--- config.mk ---
export PLATFORM = ihp-sg13g2
export DESIGN_NAME = reg_op_sequencer
export DESIGN_NICKNAME = d
export VERILOG_FILES = /design/src/rtl/reg_op_sequencer_pkg.sv /design/src/rtl/reg_op_sequencer_down_counter.sv /design/src/rtl/reg_op_sequencer.sv
export SDC_FILE = /design/constraint.sdc
export NUM_CORES = 1
export LEC_CHECK = 0
export BUFFER_PORTS_ARGS = -buffer_cell sg13g2_buf_1
export CELL_PAD_IN_SITES_DETAIL_PLACEMENT = 1
export CELL_PAD_IN_SITES_GLOBAL_PLACEMENT = 1
export CORE_ASPECT_RATIO = 1.25
export CORE_MARGIN = 25
export CORE_UTILIZATION = 31
export CTS_CLUSTER_SIZE = 4
export DETAILED_ROUTE_END_ITERATION = 7
export HOLD_SLACK_MARGIN = 0.03
export PLACE_DENSITY_LB_ADDON = 0.1
export SYNTH_ARGS = -nofsm -noshare
export SYNTH_HDL_FRONTEND = slang
export SYNTH_HIERARCHICAL = 1
export SYNTH_SLANG_ARGS = --single-unit
--- constraint.sdc ---
create_clock -name clk -period 1.65 [get_ports clk]
set_input_delay 0.33 -clock clk [delete_from_list [all_inputs] [get_ports clk]]
set_output_delay 0.33 -clock clk [all_outputs]
set_load 0.02 [all_outputs]
--- src/rtl/reg_op_sequencer_pkg.sv ---
// Purpose: shared types and constants for the register-file front-end sequencer.
// Contents: instruction field widths, sequencer state enum, reg_OP encodings,
//           and an illegal-opcode helper.
package reg_op_sequencer_pkg;

  localparam int unsigned INSTR_W       = 9;
  localparam int unsigned OP_W          = 4;
  localparam int unsigned REG_W         = 4;
  localparam int unsigned CNT_W         = 8;
  localparam int unsigned REG_CLASS_BIT = 8;

  typedef enum logic [1:0] {
    IDLE  = 2'd0,
    ISSUE = 2'd1,
    MEM   = 2'd2,
    FLUSH = 2'd3
  } seq_state_t;

  typedef enum logic [OP_W-1:0] {
    OP_NOP    = 4'd0,
    OP_SETSRC = 4'd1,
    OP_LIT_LO = 4'd4,
    OP_LIT_HI = 4'd5,
    OP_MOV    = 4'd6,
    OP_LOAD   = 4'd8,
    OP_STOR   = 4'd9,
    OP_INCR   = 4'd10,
    OP_DECR   = 4'd11,
    OP_JIZR   = 4'd12,
    OP_JNZR   = 4'd13,
    OP_BIZR   = 4'd14,
    OP_BNZR   = 4'd15
  } reg_op_t;

  // Encodings 2, 3 and 7 are unassigned and rejected by the sequencer.
  function automatic logic op_is_illegal(input logic [OP_W-1:0] op);
    return (op == 4'd2) || (op == 4'd3) || (op == 4'd7);
  endfunction

endpackage

--- src/rtl/reg_op_sequencer_down_counter.sv ---
// Purpose: 8-bit loadable down counter with zero flag, shared by the
//          memory-timeout and fetch-flush phases of the sequencer.
// Ports:
//   clk, rst_n   clock, synchronous active-low reset
//   i_load       load i_load_val (priority over i_enable)
//   i_enable     decrement while non-zero
//   i_load_val   value to load
//   o_zero_c     count is zero (combinational decode of the count register)
module seq_down_counter
  import reg_op_sequencer_pkg::*;
(
  input  logic             clk,
  input  logic             rst_n,
  input  logic             i_load,
  input  logic             i_enable,
  input  logic [CNT_W-1:0] i_load_val,
  output logic             o_zero_c
);

  logic [CNT_W-1:0] r_count;

  // Saturates at zero so a lingering enable cannot wrap the count.
  always_ff @(posedge clk) begin
    if (!rst_n) begin
      r_count <= '0;
    end else if (i_load) begin
      r_count <= i_load_val;
    end else if (i_enable && (r_count != '0)) begin
      r_count <= r_count - CNT_W'(1);
    end
  end

  assign o_zero_c = (r_count == '0);

endmodule

--- src/rtl/reg_op_sequencer.sv ---
// Purpose: front-end controller for register_file. Accepts 9-bit instructions
//          over valid/ready, issues one-cycle register ops, sequences LOAD/STOR
//          through a req/ack memory handshake and flushes fetch after branches.
// Ports:
//   clk, rst_n                 clock, synchronous active-low reset
//   instr_valid/instr_ready    instruction handshake (transfer = valid & ready)
//   instr[8:0]                 [8]=1 reg-class: [7:4] op, [3:0] register field
//   reg_op/reg_src/reg_dst     register_file command, reg_op valid one cycle
//   instr_o                    immediate nibble for LIT_LO/LIT_HI/INCR/DECR
//   mem_req/mem_we/mem_ack     data-memory handshake
//   fetch_flush                discard fetched-ahead instructions
//   busy                       sequencer not idle
//   err_timeout/err_illegal    one-cycle error pulses
module reg_op_sequencer
  import reg_op_sequencer_pkg::*;
#(
  parameter int unsigned TIMEOUT      = 15,
  parameter int unsigned FLUSH_CYCLES = 2
) (
  input  logic               clk,
  input  logic               rst_n,
  input  logic               instr_valid,
  output logic               instr_ready,
  input  logic [INSTR_W-1:0] instr,
  output logic [OP_W-1:0]    reg_op,
  output logic [REG_W-1:0]   reg_src,
  output logic [REG_W-1:0]   reg_dst,
  output logic [REG_W-1:0]   instr_o,
  output logic               mem_req,
  output logic               mem_we,
  input  logic               mem_ack,
  output logic               fetch_flush,
  output logic               busy,
  output logic               err_timeout,
  output logic               err_illegal
);

  // Counter runs down to zero, so load one less than the desired cycle count.
  localparam logic [CNT_W-1:0] TO_LOAD = CNT_W'(TIMEOUT - 1);
  localparam logic [CNT_W-1:0] FL_LOAD = CNT_W'(FLUSH_CYCLES - 1);

  seq_state_t       r_state;
  logic             r_after;
  logic [REG_W-1:0] r_src_latch;

  logic             w_xfer;
  logic [OP_W-1:0]  w_op;
  logic [REG_W-1:0] w_field;
  logic             w_cnt_load;
  logic [CNT_W-1:0] w_cnt_val;
  logic             w_cnt_en;
  logic             w_cnt_zero;

  assign w_xfer = instr_valid & instr_ready;

  // Decode: ALU-class instructions collapse to NOP.
  always_comb begin
    w_op    = '0;
    w_field = instr[REG_W-1:0];
    if (instr[REG_CLASS_BIT]) begin
      w_op = instr[REG_W +: OP_W];
    end
  end

  // Counter is loaded on entry to MEM (timeout) or FLUSH (flush length).
  always_comb begin
    w_cnt_load = 1'b0;
    w_cnt_val  = TO_LOAD;
    if ((r_state == IDLE) && w_xfer && (w_op == OP_LOAD)) begin
      w_cnt_load = 1'b1;
    end else if ((r_state == ISSUE) && r_after) begin
      w_cnt_load = 1'b1;
      if (reg_op != OP_STOR) begin
        w_cnt_val = FL_LOAD;
      end
    end
  end

  assign w_cnt_en = (r_state == MEM) || (r_state == FLUSH);

  seq_down_counter u_cnt (
    .clk        (clk),
    .rst_n      (rst_n),
    .i_load     (w_cnt_load),
    .i_enable   (w_cnt_en),
    .i_load_val (w_cnt_val),
    .o_zero_c   (w_cnt_zero)
  );

  // Sequencer FSM with registered outputs. r_after marks that ISSUE/MEM has a
  // follow-on phase: ISSUE->MEM for STOR, ISSUE->FLUSH for branches,
  // MEM->ISSUE for LOAD.
  always_ff @(posedge clk) begin
    if (!rst_n) begin
      r_state     <= IDLE;
      r_after     <= 1'b0;
      r_src_latch <= '0;
      instr_ready <= 1'b0;
      reg_op      <= OP_NOP;
      reg_src     <= '0;
      reg_dst     <= '0;
      instr_o     <= '0;
      mem_req     <= 1'b0;
      mem_we      <= 1'b0;
      fetch_flush <= 1'b0;
      busy        <= 1'b0;
      err_timeout <= 1'b0;
      err_illegal <= 1'b0;
    end else begin
      err_timeout <= 1'b0;
      err_illegal <= 1'b0;
      unique case (r_state)
        IDLE: begin
          instr_ready <= 1'b1;
          if (w_xfer) begin
            if (op_is_illegal(w_op)) begin
              err_illegal <= 1'b1;
            end else if (w_op == OP_LOAD) begin
              reg_dst     <= w_field;
              mem_req     <= 1'b1;
              mem_we      <= 1'b0;
              r_after     <= 1'b1;
              r_state     <= MEM;
              busy        <= 1'b1;
              instr_ready <= 1'b0;
            end else begin
              reg_op      <= w_op;
              r_after     <= 1'b0;
              r_state     <= ISSUE;
              busy        <= 1'b1;
              instr_ready <= 1'b0;
              case (w_op)
                OP_SETSRC: begin
                  r_src_latch <= w_field;
                  reg_op      <= OP_NOP;
                end
                OP_LIT_LO, OP_LIT_HI, OP_INCR, OP_DECR: begin
                  reg_dst <= w_field;
                  instr_o <= w_field;
                end
                OP_MOV: begin
                  reg_src <= r_src_latch;
                  reg_dst <= w_field;
                end
                OP_STOR, OP_JIZR, OP_JNZR, OP_BIZR, OP_BNZR: begin
                  reg_src <= w_field;
                  r_after <= 1'b1;
                end
                default: ;
              endcase
            end
          end
        end
        ISSUE: begin
          reg_op <= OP_NOP;
          if (r_after) begin
            r_after <= 1'b0;
            if (reg_op == OP_STOR) begin
              r_state <= MEM;
              mem_req <= 1'b1;
              mem_we  <= 1'b1;
            end else begin
              r_state     <= FLUSH;
              fetch_flush <= 1'b1;
            end
          end else begin
            r_state     <= IDLE;
            busy        <= 1'b0;
            instr_ready <= 1'b1;
          end
        end
        MEM: begin
          // Ack takes priority over a timeout reached in the same cycle.
          if (mem_ack) begin
            mem_req <= 1'b0;
            r_after <= 1'b0;
            if (r_after) begin
              r_state <= ISSUE;
              reg_op  <= OP_LOAD;
            end else begin
              r_state     <= IDLE;
              busy        <= 1'b0;
              instr_ready <= 1'b1;
            end
          end else if (w_cnt_zero) begin
            mem_req     <= 1'b0;
            r_after     <= 1'b0;
            err_timeout <= 1'b1;
            r_state     <= IDLE;
            busy        <= 1'b0;
            instr_ready <= 1'b1;
          end
        end
        FLUSH: begin
          if (w_cnt_zero) begin
            fetch_flush <= 1'b0;
            r_state     <= IDLE;
            busy        <= 1'b0;
            instr_ready <= 1'b1;
          end
        end
        default: r_state <= IDLE;
      endcase
    end
  end

endmodule
* Word level (Yosys, flattened, before mapping)
Cells that the tools add are included.
** Storage, ports and cells
- Register bits after elaboration :: 38
- Word-level logic and storage cells :: 143
** Cells by class
- Add/subtract/negate cells :: 1
- Equal/unequal tests :: 31
- Mux-type cells :: 60
- Bitwise gates (word level) :: 5
- Reductions and logical operators :: 31
** Operators with widths (number)
- 2-to-1 mux 4 bit :: 12
- equality test 4 bit, second input constant :: 9
- 2-to-1 mux 1 bit :: 31
- equality test 4 x 3 -> 1 bit, second input constant :: 4
- 2-to-1 mux 8 bit :: 2
- AND reduction 5 bit :: 3
- != test 2 bit, second input constant :: 7
- 2-to-1 mux 2 bit :: 6
- one-hot mux 4 bit (3 select lines) :: 1
- AND reduction 4 bit :: 3
- AND reduction 6 bit :: 2
- nonzero test 2 bit :: 5
- OR reduction 5 bit :: 2
- equality test 4 x 2 -> 1 bit, second input constant :: 2
- zero test 8 bit :: 1
- one-hot mux 1 bit (4 select lines) :: 2
- one-hot mux 2 bit (4 select lines) :: 1
- one-hot mux 4 bit (2 select lines) :: 1
- nonzero test 8 bit :: 1
- subtractor 8 x 1 -> 8 bit, second input constant :: 1
- AND reduction 7 bit :: 1
- != test 2 x 1 -> 1 bit, second input constant :: 3
- one-hot mux 1 bit (3 select lines) :: 2
- equality test 2 bit, second input constant :: 2
- other kinds (15) :: 24

* Longest topological paths before layout
Gate-level depths: netlist (run 1).
- Depth after elaboration :: 8
- Depth in mapped cells :: 10

* Modules after synthesis
Netlist (run 1), hierarchy kept.
** Modules (own cells, without submodules)
- reg_op_sequencer :: times used 1, cells each 193, area each 3133.4 um^2
- seq_down_counter :: times used 1, cells each 59, area each 879.9 um^2

* Least setup slack after synthesis (run 1)
Ideal clock, no wire load.
- Path type :: input-to-reg
- From :: in instr[6]
- To :: reg u_cnt.r_count[2]
- Setup time :: 130 ps
- Arrival time :: 1278 ps
- Data required time :: 1520 ps
- Slack :: 242 ps
- Cell stages on the path :: 9
- Buffers on the path :: 1
- Path through :: buf_4 nor3_2 nand2_1 nor2_1 nand2_1 a21oi_1 inv_1 o21ai_1 a21oi_1
** Between the ends
- Longest elaborated chain between the ends :: 5
- Elaborated cells on any way between the ends :: 7
- Those cells by class :: 1 x eq/ne; 4 x mux; 2 x reduce/logical
** RTL lines
- from (decl) :: RTL line reg_op_sequencer.sv:24 : input logic [INSTR_W-1:0] instr,
- 2-to-1 mux 4 bit * :: RTL line reg_op_sequencer.sv:60 : if (instr[REG_CLASS_BIT]) begin
- equality test 4 bit * :: RTL line reg_op_sequencer.sv:69 : if ((r_state == IDLE) && w_xfer && (w_op == OP_LOAD)) begin
- logical AND 1 bit * :: RTL line reg_op_sequencer.sv:69
- 2-to-1 mux 1 bit * :: RTL line reg_op_sequencer.sv:69
- net w_cnt_load :: RTL line reg_op_sequencer.sv:49 : logic w_cnt_load;
- 2-to-1 mux 8 bit or nonzero test 2 bit (tied branches)
- to (signal assigned) :: RTL line reg_op_sequencer_down_counter.sv:27 : r_count <= i_load_val;
- to (signal assigned) :: RTL line reg_op_sequencer_down_counter.sv:29 : r_count <= r_count - CNT_W'(1);
- to (decl) :: RTL line reg_op_sequencer_down_counter.sv:20 : logic [CNT_W-1:0] r_count;
The timed path passes the listed nets; every way through them passes the cells marked *.
A chain may end at the register's enable or synchronous reset.

* Worst setup path after layout (run 1)
- From :: reg u_cnt.r_count[1]
- To :: reg mem_req
** Between the ends
- Longest elaborated chain between the ends :: 3
** RTL lines
- zero test 8 bit :: RTL line reg_op_sequencer_down_counter.sv:33 : assign o_zero_c = (r_count == '0);
- net w_cnt_zero :: RTL line reg_op_sequencer.sv:52 : logic w_cnt_zero;
- != test 3 x 2 -> 1 bit (no line)
- AND reduction 7 bit (no line)
- to (signal assigned) :: RTL line reg_op_sequencer.sv:103 : mem_req <= 1'b0;
- to (signal assigned) :: RTL line reg_op_sequencer.sv:120 : mem_req <= 1'b1;
- to (signal assigned) :: RTL line reg_op_sequencer.sv:160 : mem_req <= 1'b1;
- to (decl) :: RTL line reg_op_sequencer.sv:29 : output logic mem_req,
The timed path passes the listed nets, and every way through them passes these cells.

==> impl_metrics.env, run 1 <==
export IMPL_outcome="complete, no violations"
export IMPL_pwr_share_seq=0.674
export IMPL_p_leak_nw=475
export IMPL_cts_tree="done"
export IMPL_combPwrFrac=0.101
export IMPL_cap_violations=0
export IMPL_crit_path_start_kind="flip-flop"
export IMPL_clkPwrFrac=0.226
export IMPL_htreeDepth=3
export IMPL_cp_arrival_ns=1.53
export IMPL_worstSetupPathType="reg2reg"
export IMPL_wl_metal4_um=59
export IMPL_grt_pass1_vias=2086
export IMPL_post_cts_setup_buffer_count=0
export IMPL_netlist_instances=252
export IMPL_ys_flop_type="dfrbpq_1"
export IMPL_fin_crit_ns=1.45
export IMPL_cp_slowest_stage_delay_ns=0.22
export IMPL_critPathSlowestCell="nor2_1"
export IMPL_worstPathCellList="nor2_2 > nand4_1 > nor2_1 > or2_1 > a21oi_1 > o21ai_1 > nand3b_1 > a221oi_1"
export IMPL_drive_gt1_frac=0.0544
export IMPL_place_congestion=0.475
export IMPL_die_h_um=177
export IMPL_multi_input_area_um2=1930
export IMPL_maxSlewViolCount=0
export IMPL_crit_cells=8
export IMPL_yosysTopAreaCellShare=0.464
export IMPL_reg2reg_setup_slack_ns=0.20
export IMPL_ys_ff_latch=38
export IMPL_ys_seq_area_frac=0.464
export IMPL_yosysTopAreaCell="dfrbpq_1"
export IMPL_drv_fanout=0
export IMPL_cts_sinks=38
export IMPL_syn_to_final_growth_pct=17.9
export IMPL_p_int_mw=1.55
export IMPL_coreArea_um2=12600
export IMPL_skew_ns=0.00687
export IMPL_wl_metal2_um=4650
export IMPL_track_usage=0.0448
export IMPL_synth_area_top_cells="dfrbpq_1 (46%), mux2_1 (8.1%), a21oi_1 (5.4%)"
export IMPL_max_freq_ghz=0.688
export IMPL_dr_pass1_iters=4
export IMPL_fin_nets=362
export IMPL_grt_max_degree=9
export IMPL_num_rows=33
export IMPL_routedWlPerCell_um=23.9
export IMPL_drc=0
export IMPL_netlist_area_um2=4010
export IMPL_synth_avg_cell_area_um2=15.9
export IMPL_setup_viol=0
export IMPL_cp_max_fo=6
export IMPL_wl_um=8350
export IMPL_postLayoutCoreUtil=0.374
export IMPL_hold_viol=0
export IMPL_min_path_cells=2
export IMPL_switchingPower_uw=354
export IMPL_ys_types=29
export IMPL_rsz0062_at_grt="false"
export IMPL_slew_headroom=0.822
export IMPL_cts_root_buf="buf_4"
export IMPL_ys_warn_count=4
export IMPL_path_buf_inv=0
export IMPL_worst_r2r_endpoint="mem_req"
export IMPL_grt_pass1_wl_um=13400
export IMPL_cts_buffer_depth=2
export IMPL_power_per_cell_area_nw_per_um2=403
export IMPL_clkSlewWorstSetupHoldPaths_ns=0.04
export IMPL_swShare=0.185
export IMPL_num_vias=1878
export IMPL_vdd_ir_drop_worst_uv=2500
export IMPL_ctsResizeCount=0
export IMPL_initial_core_util=0.318
export IMPL_viasPerCell=5.38
export IMPL_hold_path_class="reg2reg"
export IMPL_ys_top_cells_by_count="dfrbpq_1 (38), a21oi_1 (24), and2_1 (20), nand2_1 (20)"
export IMPL_dpl_hpwl_um=6660
export IMPL_crit_family="simple AND/OR/NAND/NOR gates"
export IMPL_nFillCells=945
export IMPL_die_x_um=152
export IMPL_postCtsHoldBufs=0
export IMPL_routed_wl_metal3_um=3650
export IMPL_die_area_um2=26900
export IMPL_yosysMostFrequentCell="dfrbpq_1"
export IMPL_r2r_cells=8
export IMPL_postRouteAntennaNets=0
export IMPL_globalRouteOverflowTotal=0
export IMPL_ff_latch_area_um2=1860
export IMPL_critPathCaptureType="flip-flop"
export IMPL_cp_required_ns=1.73
export IMPL_worst_pin_slew_ns=0.445
export IMPL_cts_buffers=9
export IMPL_finalCritPeriodShare=0.881
export IMPL_io_buffer_count=35
export IMPL_tap_cells=0
export IMPL_antenna_cells=0
export IMPL_clock_latency_ns=0.23
export IMPL_antenna_found_initial=0
export IMPL_drt_iter0_markers=91
export IMPL_io_pins=36
export IMPL_setup_tns_ns=0
export IMPL_crit_end="mem_req"
export IMPL_r2r_start="u_cnt/r_count[1]"
export IMPL_crit_path_start="u_cnt/r_count[1]"
[worst min-delay path, stage by stage (launching register included)]
cell,delay (ns)
dfrbpq_1,0.18
inv_1,0.03
a221oi_1,0.06
[routing by layer]
layer   vias up  share of wire  GRT usage
Metal5        -              0          0
Metal4        0         0.0071          0
Metal1     1051              -          -
Metal3       19           0.44     0.0699
Metal2      808           0.56      0.115
[cell type report]
cell class                 instances  area share
clock buffer                       9      0.0276
clock inverter                     2     0.00230
inverter                          12      0.0138
multi-input combinational        188       0.408
sequential                        38       0.394
tie                               42      0.0644
timing repair buffer              58      0.0905
[flip-flops by register name (all words and copies together), names as in the netlist]
| register | count |
|---|---|
| busy | 1 |
| err_illegal | 1 |
| err_timeout | 1 |
| fetch_flush | 1 |
| instr_o | 4 |
| instr_ready | 1 |
| mem_req | 1 |
| mem_we | 1 |
| r_after | 1 |
| r_src_latch | 4 |
| r_state | 2 |
| reg_dst | 4 |
| reg_op | 4 |
| reg_src | 4 |
| u_cnt/r_count | 8 |
[worst min-delay path by stage]
stage	from	end	slack, ns
6_report	fetch_flush	fetch_flush	0.30
5_1_grt	mem_ack	err_timeout	0.32
4_1_cts	reg_src[2]	reg_src[2]	0.31
3_5_place_dp	reg_src[2]	reg_src[2]	0.30
3_3_place_gp	reg_src[2]	reg_src[2]	0.29
2_1_floorplan	u_cnt/r_count[6]	u_cnt/r_count[6]	0.32
[power groups by stage]
stage	logic (mW)	clock network, mW	registers, mW
after floorplan	0.135	0	1.31
after global placement	0.194	0	1.30
after detailed placement	0.193	0	1.30
after CTS	0.194	0.455	1.29
after global routing	0.218	0.496	1.29
final	0.192	0.430	1.29
[per-stage QoR]
| stage | cells | hold slack (ns) | power, mW | area (um^2) | setup WS (ns) |
|---|---|---|---|---|---|
| 6_report | 349 | 0.303 | 1.91 | 4730 | 0.197 |
| 5_1_grt | 349 | 0.317 | 2.00 | 4730 | 0.0113 |
| 4_1_cts | 349 | 0.309 | 1.93 | 4730 | 0.195 |
| 3_5_place_dp | 338 | 0.296 | 1.50 | 4590 | 0.0798 |
| 3_3_place_gp | 338 | 0.291 | 1.50 | 4590 | 0.134 |
| 2_1_floorplan | 291 | 0.317 | 1.44 | 4300 | 0.242 |
[layout by cell type (no fill, tap or decap), types with 5 or more instances in the layout]
master    netlist  layout
nand4_1         8       8
nor2_2          5       5
nor2_1         10      10
nor2b_1        13      13
o21ai_1        18      18
mux2_1         18      18
nand3_1         6       6
buf_4           1      10
tiehi           2      38
nor3_1          7       7
buf_1           7      57
dfrbpq_1       38      38
a21oi_1        24      24
a221oi_1        5       5
inv_1          12      14
nand2_1        20      20
and2_1         20      20
nand2b_1       13      13
[kinds of logic (layout without fill, tap and decap cells)]
family / Yosys count / count (layout) / share of synthesized area
AND/OR/NAND/NOR: 117 / 117 / 0.269
AO/OA/AOI/OAI: 53 / 53 / 0.131
flip-flops: 38 / 38 / 0.464
buffers and inverters: 23 / 81 / 0.0502
multiplexers: 18 / 18 / 0.0814
other: 3 / 42 / 0.00543
No activity file was read; power rests on OpenSTA's default activity.
==> run 2: changes to the inputs <==
--- a/config.mk
+++ b/config.mk
@@ -9,12 +9,12 @@
 export CELL_PAD_IN_SITES_DETAIL_PLACEMENT = 1
 export CELL_PAD_IN_SITES_GLOBAL_PLACEMENT = 1
 export CORE_ASPECT_RATIO = 1.25
-export CORE_MARGIN = 25
 export CORE_UTILIZATION = 31
 export CTS_CLUSTER_SIZE = 4
 export DETAILED_ROUTE_END_ITERATION = 7
 export HOLD_SLACK_MARGIN = 0.03
 export PLACE_DENSITY_LB_ADDON = 0.1
+export SLEW_MARGIN = 20
 export SYNTH_ARGS = -nofsm -noshare
 export SYNTH_HDL_FRONTEND = slang
 export SYNTH_HIERARCHICAL = 1
==> impl_metrics.env, run 2 (same netlist as run 1, synthesis figures left out) <==
export IMPL_rsz0062_at_grt="false"
export IMPL_track_usage=0.0542
export IMPL_pwr_share_seq=0.676
export IMPL_drv_fanout=0
export IMPL_cp_arrival_ns=1.50
export IMPL_dr_pass1_iters=4
export IMPL_setup_viol=0
export IMPL_nFillCells=941
export IMPL_p_leak_nw=475
export IMPL_final_common_cell="buf_1"
export IMPL_cts_sinks=38
export IMPL_clock_latency_ns=0.23
export IMPL_cts_buffer_depth=2
export IMPL_fin_nets=363
export IMPL_cts_root_buf="buf_4"
export IMPL_antenna_cells=0
export IMPL_crit_path_start_kind="flip-flop"
export IMPL_clkPwrFrac=0.224
export IMPL_globalRouteOverflowTotal=0
export IMPL_htreeDepth=3
export IMPL_postRouteAntennaNets=0
export IMPL_layout_common_cells="buf_1 (59), dfrbpq_1 (38), tiehi (38)"
export IMPL_drt_iter0_markers=143
export IMPL_grt_pass1_wl_um=13200
export IMPL_grt_pass1_vias=2133
export IMPL_dpl_hpwl_um=6350
export IMPL_grt_max_degree=9
export IMPL_p_int_mw=1.55
export IMPL_setup_tns_ns=0
export IMPL_coreArea_um2=12600
export IMPL_die_h_um=162
export IMPL_worstSetupPathType="reg2reg"
export IMPL_largest_register_ffs=8
export IMPL_hold_viol=0
export IMPL_tap_cells=0
export IMPL_cp_required_ns=1.73
export IMPL_io_buffer_count=35
export IMPL_ctsResizeCount=0
export IMPL_initial_core_util=0.318
export IMPL_cts_buffers=9
export IMPL_routedWlPerCell_um=22.9
export IMPL_largest_register="u_cnt/r_count"
export IMPL_critPathCaptureType="flip-flop"
export IMPL_wl_um=8030
export IMPL_drc=0
export IMPL_combPwrFrac=0.100
export IMPL_antenna_found_initial=0
export IMPL_io_pins=36
export IMPL_clkSlewWorstSetupHoldPaths_ns=0.04
export IMPL_die_x_um=137
export IMPL_fin_crit_ns=1.42
export IMPL_maxSlewViolCount=0
export IMPL_place_congestion=0.473
export IMPL_worst_pin_slew_ns=0.351
export IMPL_num_rows=33
export IMPL_outcome="complete, no violations"
export IMPL_post_cts_setup_buffer_count=0
export IMPL_postCtsHoldBufs=0
export IMPL_swShare=0.183
export IMPL_hold_path_class="reg2reg"
export IMPL_slew_headroom=0.860
export IMPL_cts_tree="done"
export IMPL_vdd_ir_drop_worst_uv=3990
export IMPL_power_per_cell_area_nw_per_um2=402
export IMPL_max_freq_ghz=0.705
export IMPL_postLayoutCoreUtil=0.374
export IMPL_skew_ns=0.00457
export IMPL_drive_gt1_frac=0.0514
export IMPL_cp_max_fo=6
export IMPL_cap_violations=0
export IMPL_viasPerCell=5.46
export IMPL_syn_to_final_growth_pct=17.9
export IMPL_switchingPower_uw=347
export IMPL_multi_input_area_um2=1930
export IMPL_finalCritPeriodShare=0.859
export IMPL_ff_latch_area_um2=1860
export IMPL_die_area_um2=22200
export IMPL_num_vias=1910
-- run 2: changes by cell type in the layout (fill, tap and decap cells not counted) --
cell,previous run,this run
buf_1,57,59
buf_4,10,9
-- run 2: layer usage --
layer   vias to the layer above  routed length, um  track usage  part of all wire
Metal1                     1052                  -            -                 -
Metal2                      852               4600        0.138              0.57
Metal3                        6               3410       0.0835              0.42
Metal5                        -                  0            0                 0
Metal4                        0                 26            0            0.0032
-- run 2: power groups by stage --
stage / Combinational, mW / Clock (mW) / Sequential, mW
2_1_floorplan: 0.135 / 0 / 1.31
3_3_place_gp: 0.191 / 0 / 1.30
3_5_place_dp: 0.190 / 0 / 1.30
4_1_cts: 0.192 / 0.453 / 1.29
5_1_grt: 0.215 / 0.487 / 1.29
6_report: 0.190 / 0.426 / 1.29
-- run 2: critical path, stage by stage, from the launching register on --
cell and delay (ns):
dfrbpq_1 0.20, nor2_2 0.12, nand4_1 0.17, nor2_1 0.19, or2_1 0.16, a21oi_1 0.08, o21ai_1 0.07, nand3b_1 0.12
a221oi_1 0.15
-- run 2: cell type report --
class,count,share of cell area
Clock inverter,2,0.00230
Inverter,12,0.0138
Clock buffer,9,0.0276
Tie cell,42,0.0644
Multi-Input combinational cell,188,0.408
Timing Repair Buffer,59,0.0905
Sequential cell,38,0.394
-- run 2: path summary, 6_finish.rpt --
path / start / endpoint / slack (ns) / cells past startpoint
setup / recovery: u_cnt/r_count[1] / mem_req / 0.23 / 8
setup reg to reg: u_cnt/r_count[1] / mem_req / 0.23 / 8
hold / removal: reg_src[0] / reg_src[0] / 0.30 / 2
hold reg to reg: reg_src[0] / reg_src[0] / 0.30 / 2
-- run 2: metrics by stage --
| step | cells | worst slack (ns) | hold WS, ns | instance area, um^2 | power, mW |
|---|---|---|---|---|---|
| after floorplan | 291 | 0.242 | 0.317 | 4300 | 1.44 |
| after global placement | 339 | 0.153 | 0.290 | 4590 | 1.49 |
| after detailed placement | 339 | 0.0960 | 0.297 | 4590 | 1.49 |
| after CTS | 350 | 0.214 | 0.301 | 4730 | 1.93 |
| after global routing | 350 | 0.0559 | 0.314 | 4730 | 1.99 |
| final | 350 | 0.232 | 0.304 | 4730 | 1.90 |
==> run 3: changes to the inputs <==
--- a/config.mk
+++ b/config.mk
@@ -5,6 +5,7 @@
 export SDC_FILE = /design/constraint.sdc
 export NUM_CORES = 1
 export LEC_CHECK = 0
+export ABC_AREA = 1
 export BUFFER_PORTS_ARGS = -buffer_cell sg13g2_buf_1
 export CELL_PAD_IN_SITES_DETAIL_PLACEMENT = 1
 export CELL_PAD_IN_SITES_GLOBAL_PLACEMENT = 1
==> impl_metrics.env, run 3 <==
export IMPL_wl_um=8160
export IMPL_num_vias=2036
export IMPL_worstPathCellList="nor2_2 > nand3_1 > nor3_2 > nand3_1 > inv_2 > inv_1 > nand2_1 > nand2b_1 > inv_1 > nor2_1 > nand2_1 > nand2_1 > nor2b_1"
export IMPL_cp_slowest_stage_delay_ns=0.20
export IMPL_die_h_um=162
export IMPL_yosysMostFrequentCell="nor2_1"
export IMPL_netlist_instances=300
export IMPL_power_per_cell_area_nw_per_um2=408
export IMPL_setup_ws_ns=0.162
export IMPL_reg2reg_setup_slack_ns=0.16
export IMPL_place_congestion=0.493
export IMPL_worstSetupPathType="reg2reg"
export IMPL_min_delay_worst_endpoint="err_timeout"
export IMPL_ys_ff_latch=38
export IMPL_dp_slack_ns=0.113
export IMPL_hold_path_class="in2reg"
export IMPL_initial_core_util=0.317
export IMPL_clock_latency_ns=0.24
export IMPL_tap_cells=0
export IMPL_htreeDepth=3
export IMPL_dpl_hpwl_um=6620
export IMPL_fin_crit_ns=1.49
export IMPL_critPathCaptureType="flip-flop"
export IMPL_drive_gt1_frac=0.0911
export IMPL_dr_pass1_iters=4
export IMPL_netlist_area_um2=4000
export IMPL_outcome="complete, no violations"
export IMPL_hold_viol=0
export IMPL_nFillCells=975
export IMPL_p_int_mw=1.56
export IMPL_drc=0
export IMPL_cts_tree="done"
export IMPL_worst_r2r_endpoint="mem_req"
export IMPL_use_metal4=0.00226
export IMPL_cts_root_buf="buf_4"
export IMPL_multi_input_area_um2=1810
export IMPL_setup_tns_ns=0
export IMPL_viasPerCell=5.15
export IMPL_layout_common_cells="nor2_1 (61), buf_1 (49), dfrbpq_1 (38), tiehi (38), inv_1 (37)"
export IMPL_drv_fanout=0
export IMPL_synth_compound_area_frac=0.0921
export IMPL_maxSlewViolCount=0
export IMPL_track_usage=0.0552
export IMPL_muxShareOfSynthArea=0
export IMPL_synth_avg_cell_area_um2=13.3
export IMPL_routedWlPerCell_um=20.7
export IMPL_syn_to_final_growth_pct=18.4
export IMPL_power_mw=1.93
export IMPL_antenna_found_initial=0
export IMPL_crit_top_cell="nand2_1"
export IMPL_synth_xor_area_frac=0.00363
export IMPL_use_metal3=0.0860
export IMPL_max_freq_ghz=0.672
export IMPL_pwr_share_seq=0.673
export IMPL_cp_max_fo=3
export IMPL_r2r_start="u_cnt/r_count[1]"
export IMPL_ys_seq_area_frac=0.466
export IMPL_ys_flop_type="dfrbpq_1"
export IMPL_cts_sinks=38
export IMPL_critPathSlowestCell="dfrbpq_1"
export IMPL_finalCritPeriodShare=0.902
export IMPL_skew_ns=0.00909
export IMPL_r2r_cells=13
export IMPL_grt_busiest_layer="Metal2"
export IMPL_postCtsHoldBufs=0
export IMPL_clkPwrFrac=0.220
export IMPL_synth_area_top_cells="dfrbpq_1 (47%), nor2_1 (11%), nand2_1 (6.5%)"
export IMPL_largest_register="u_cnt/r_count"
export IMPL_die_area_um2=22100
export IMPL_ys_warn_count=4
export IMPL_io_buffer_count=35
export IMPL_fin_nets=408
export IMPL_switchingPower_uw=373
export IMPL_antenna_cells=0
export IMPL_synth_comb_area_leader="simple AND/OR/NAND/NOR gates"
export IMPL_setup_viol=0
export IMPL_grt_max_degree=9
export IMPL_ys_types=25
export IMPL_vdd_ir_drop_worst_uv=5230
export IMPL_coreArea_um2=12600
export IMPL_cp_required_ns=1.76
export IMPL_crit_path_start="u_cnt/r_count[1]"
export IMPL_p_leak_nw=468
export IMPL_drt_iter0_markers=77
export IMPL_cap_violations=0
export IMPL_use_metal2=0.138
export IMPL_postRouteAntennaNets=0
export IMPL_clkSlewWorstSetupHoldPaths_ns=0.05
export IMPL_ys_top_cells_by_count="nor2_1 (61), dfrbpq_1 (38), inv_1 (36), nand2_1 (36), nor3_1 (23)"
export IMPL_largest_register_ffs=8
export IMPL_grt_pass1_vias=2251
export IMPL_globalRouteOverflowTotal=0
export IMPL_ff_latch_area_um2=1860
export IMPL_synth_simple_area_share=0.357
export IMPL_hold_start="mem_ack"
export IMPL_num_rows=33
export IMPL_combPwrFrac=0.107
export IMPL_cp_arrival_ns=1.60
export IMPL_yosysTopAreaCell="dfrbpq_1"
export IMPL_min_path_cells=2
export IMPL_cts_buffers=9
export IMPL_worst_pin_slew_ns=0.209
export IMPL_yosysTopAreaCellShare=0.466
export IMPL_cts_buffer_depth=2
export IMPL_die_x_um=137
export IMPL_io_pins=36
export IMPL_crit_path_start_kind="flip-flop"
export IMPL_swShare=0.193
export IMPL_grt_pass1_wl_um=13400
export IMPL_slew_headroom=0.917
export IMPL_final_common_cell="nor2_1"
## run 3: logic make-up after synthesis
group                  after synthesis
AND/OR/NAND/NOR                    171
AO/OA/AOI/OAI                       39
other                                3
buffers and inverters               48
flip-flops                          38
XOR/XNOR                             1
## run 3: how the worst max path moves through the flow
stage	endpoint	slack (ns)	cells after the start
after floorplan	mem_req	0.31	13
after global placement	mem_req	0.14	13
after detailed placement	u_cnt/r_count[5]	0.11	10
after CTS	mem_req	0.1	13
after global routing	mem_req	-0.01	13
final	mem_req	0.16	13
## run 3: layer usage
metal | part of all wire | wire, um
Metal5 | 0 | 0
Metal4 | 0.018 | 148
Metal3 | 0.41 | 3350
Metal2 | 0.57 | 4660
## run 3: final cells by class
class / instances / share of cell area
Clock inverter: 2 / 0.00230
Tie cell: 42 / 0.0644
Timing Repair Buffer: 51 / 0.0790
Clock buffer: 9 / 0.0276
Multi-Input combinational cell: 211 / 0.383
Sequential cell: 38 / 0.393
Inverter: 42 / 0.0510
## run 3: what timing repair did
item / in CTS / in global routing
setup buffers: 0 / 4
hold endpoints to repair: 0 / 0
endpoints found under the setup margin: 0 / 3
resized for setup: 0 / 1
## run 3: per-stage QoR
| stage | cell area (um^2) | util | instances | hold slack [ns] |
|---|---|---|---|---|
| after floorplan | 4280 | - | 339 | 0.275 |
| after CTS | 4700 | 0.372 | 391 | 0.278 |
| after global routing | 4730 | 0.375 | 395 | 0.287 |
| final | 4730 | 0.375 | 395 | 0.287 |
| after detailed placement | 4560 | 0.361 | 380 | 0.295 |
| after global placement | 4560 | 0.361 | 380 | 0.292 |
## run 3: power groups by stage
| stage | Clock [mW] | Combinational [mW] | Sequential (mW) |
|---|---|---|---|
| global route | 0.490 | 0.236 | 1.30 |
| global placement | 0 | 0.204 | 1.31 |
| floorplan | 0 | 0.124 | 1.33 |
| finish | 0.425 | 0.206 | 1.30 |
| detailed placement | 0 | 0.203 | 1.32 |
| CTS | 0.453 | 0.204 | 1.30 |
## run 3: worst max-delay path, delay by kind of cell, from the launching register on
family	cells	cell delay, ns
flops	1	0.20
buf+inv	3	0.19
simple gates	10	0.99
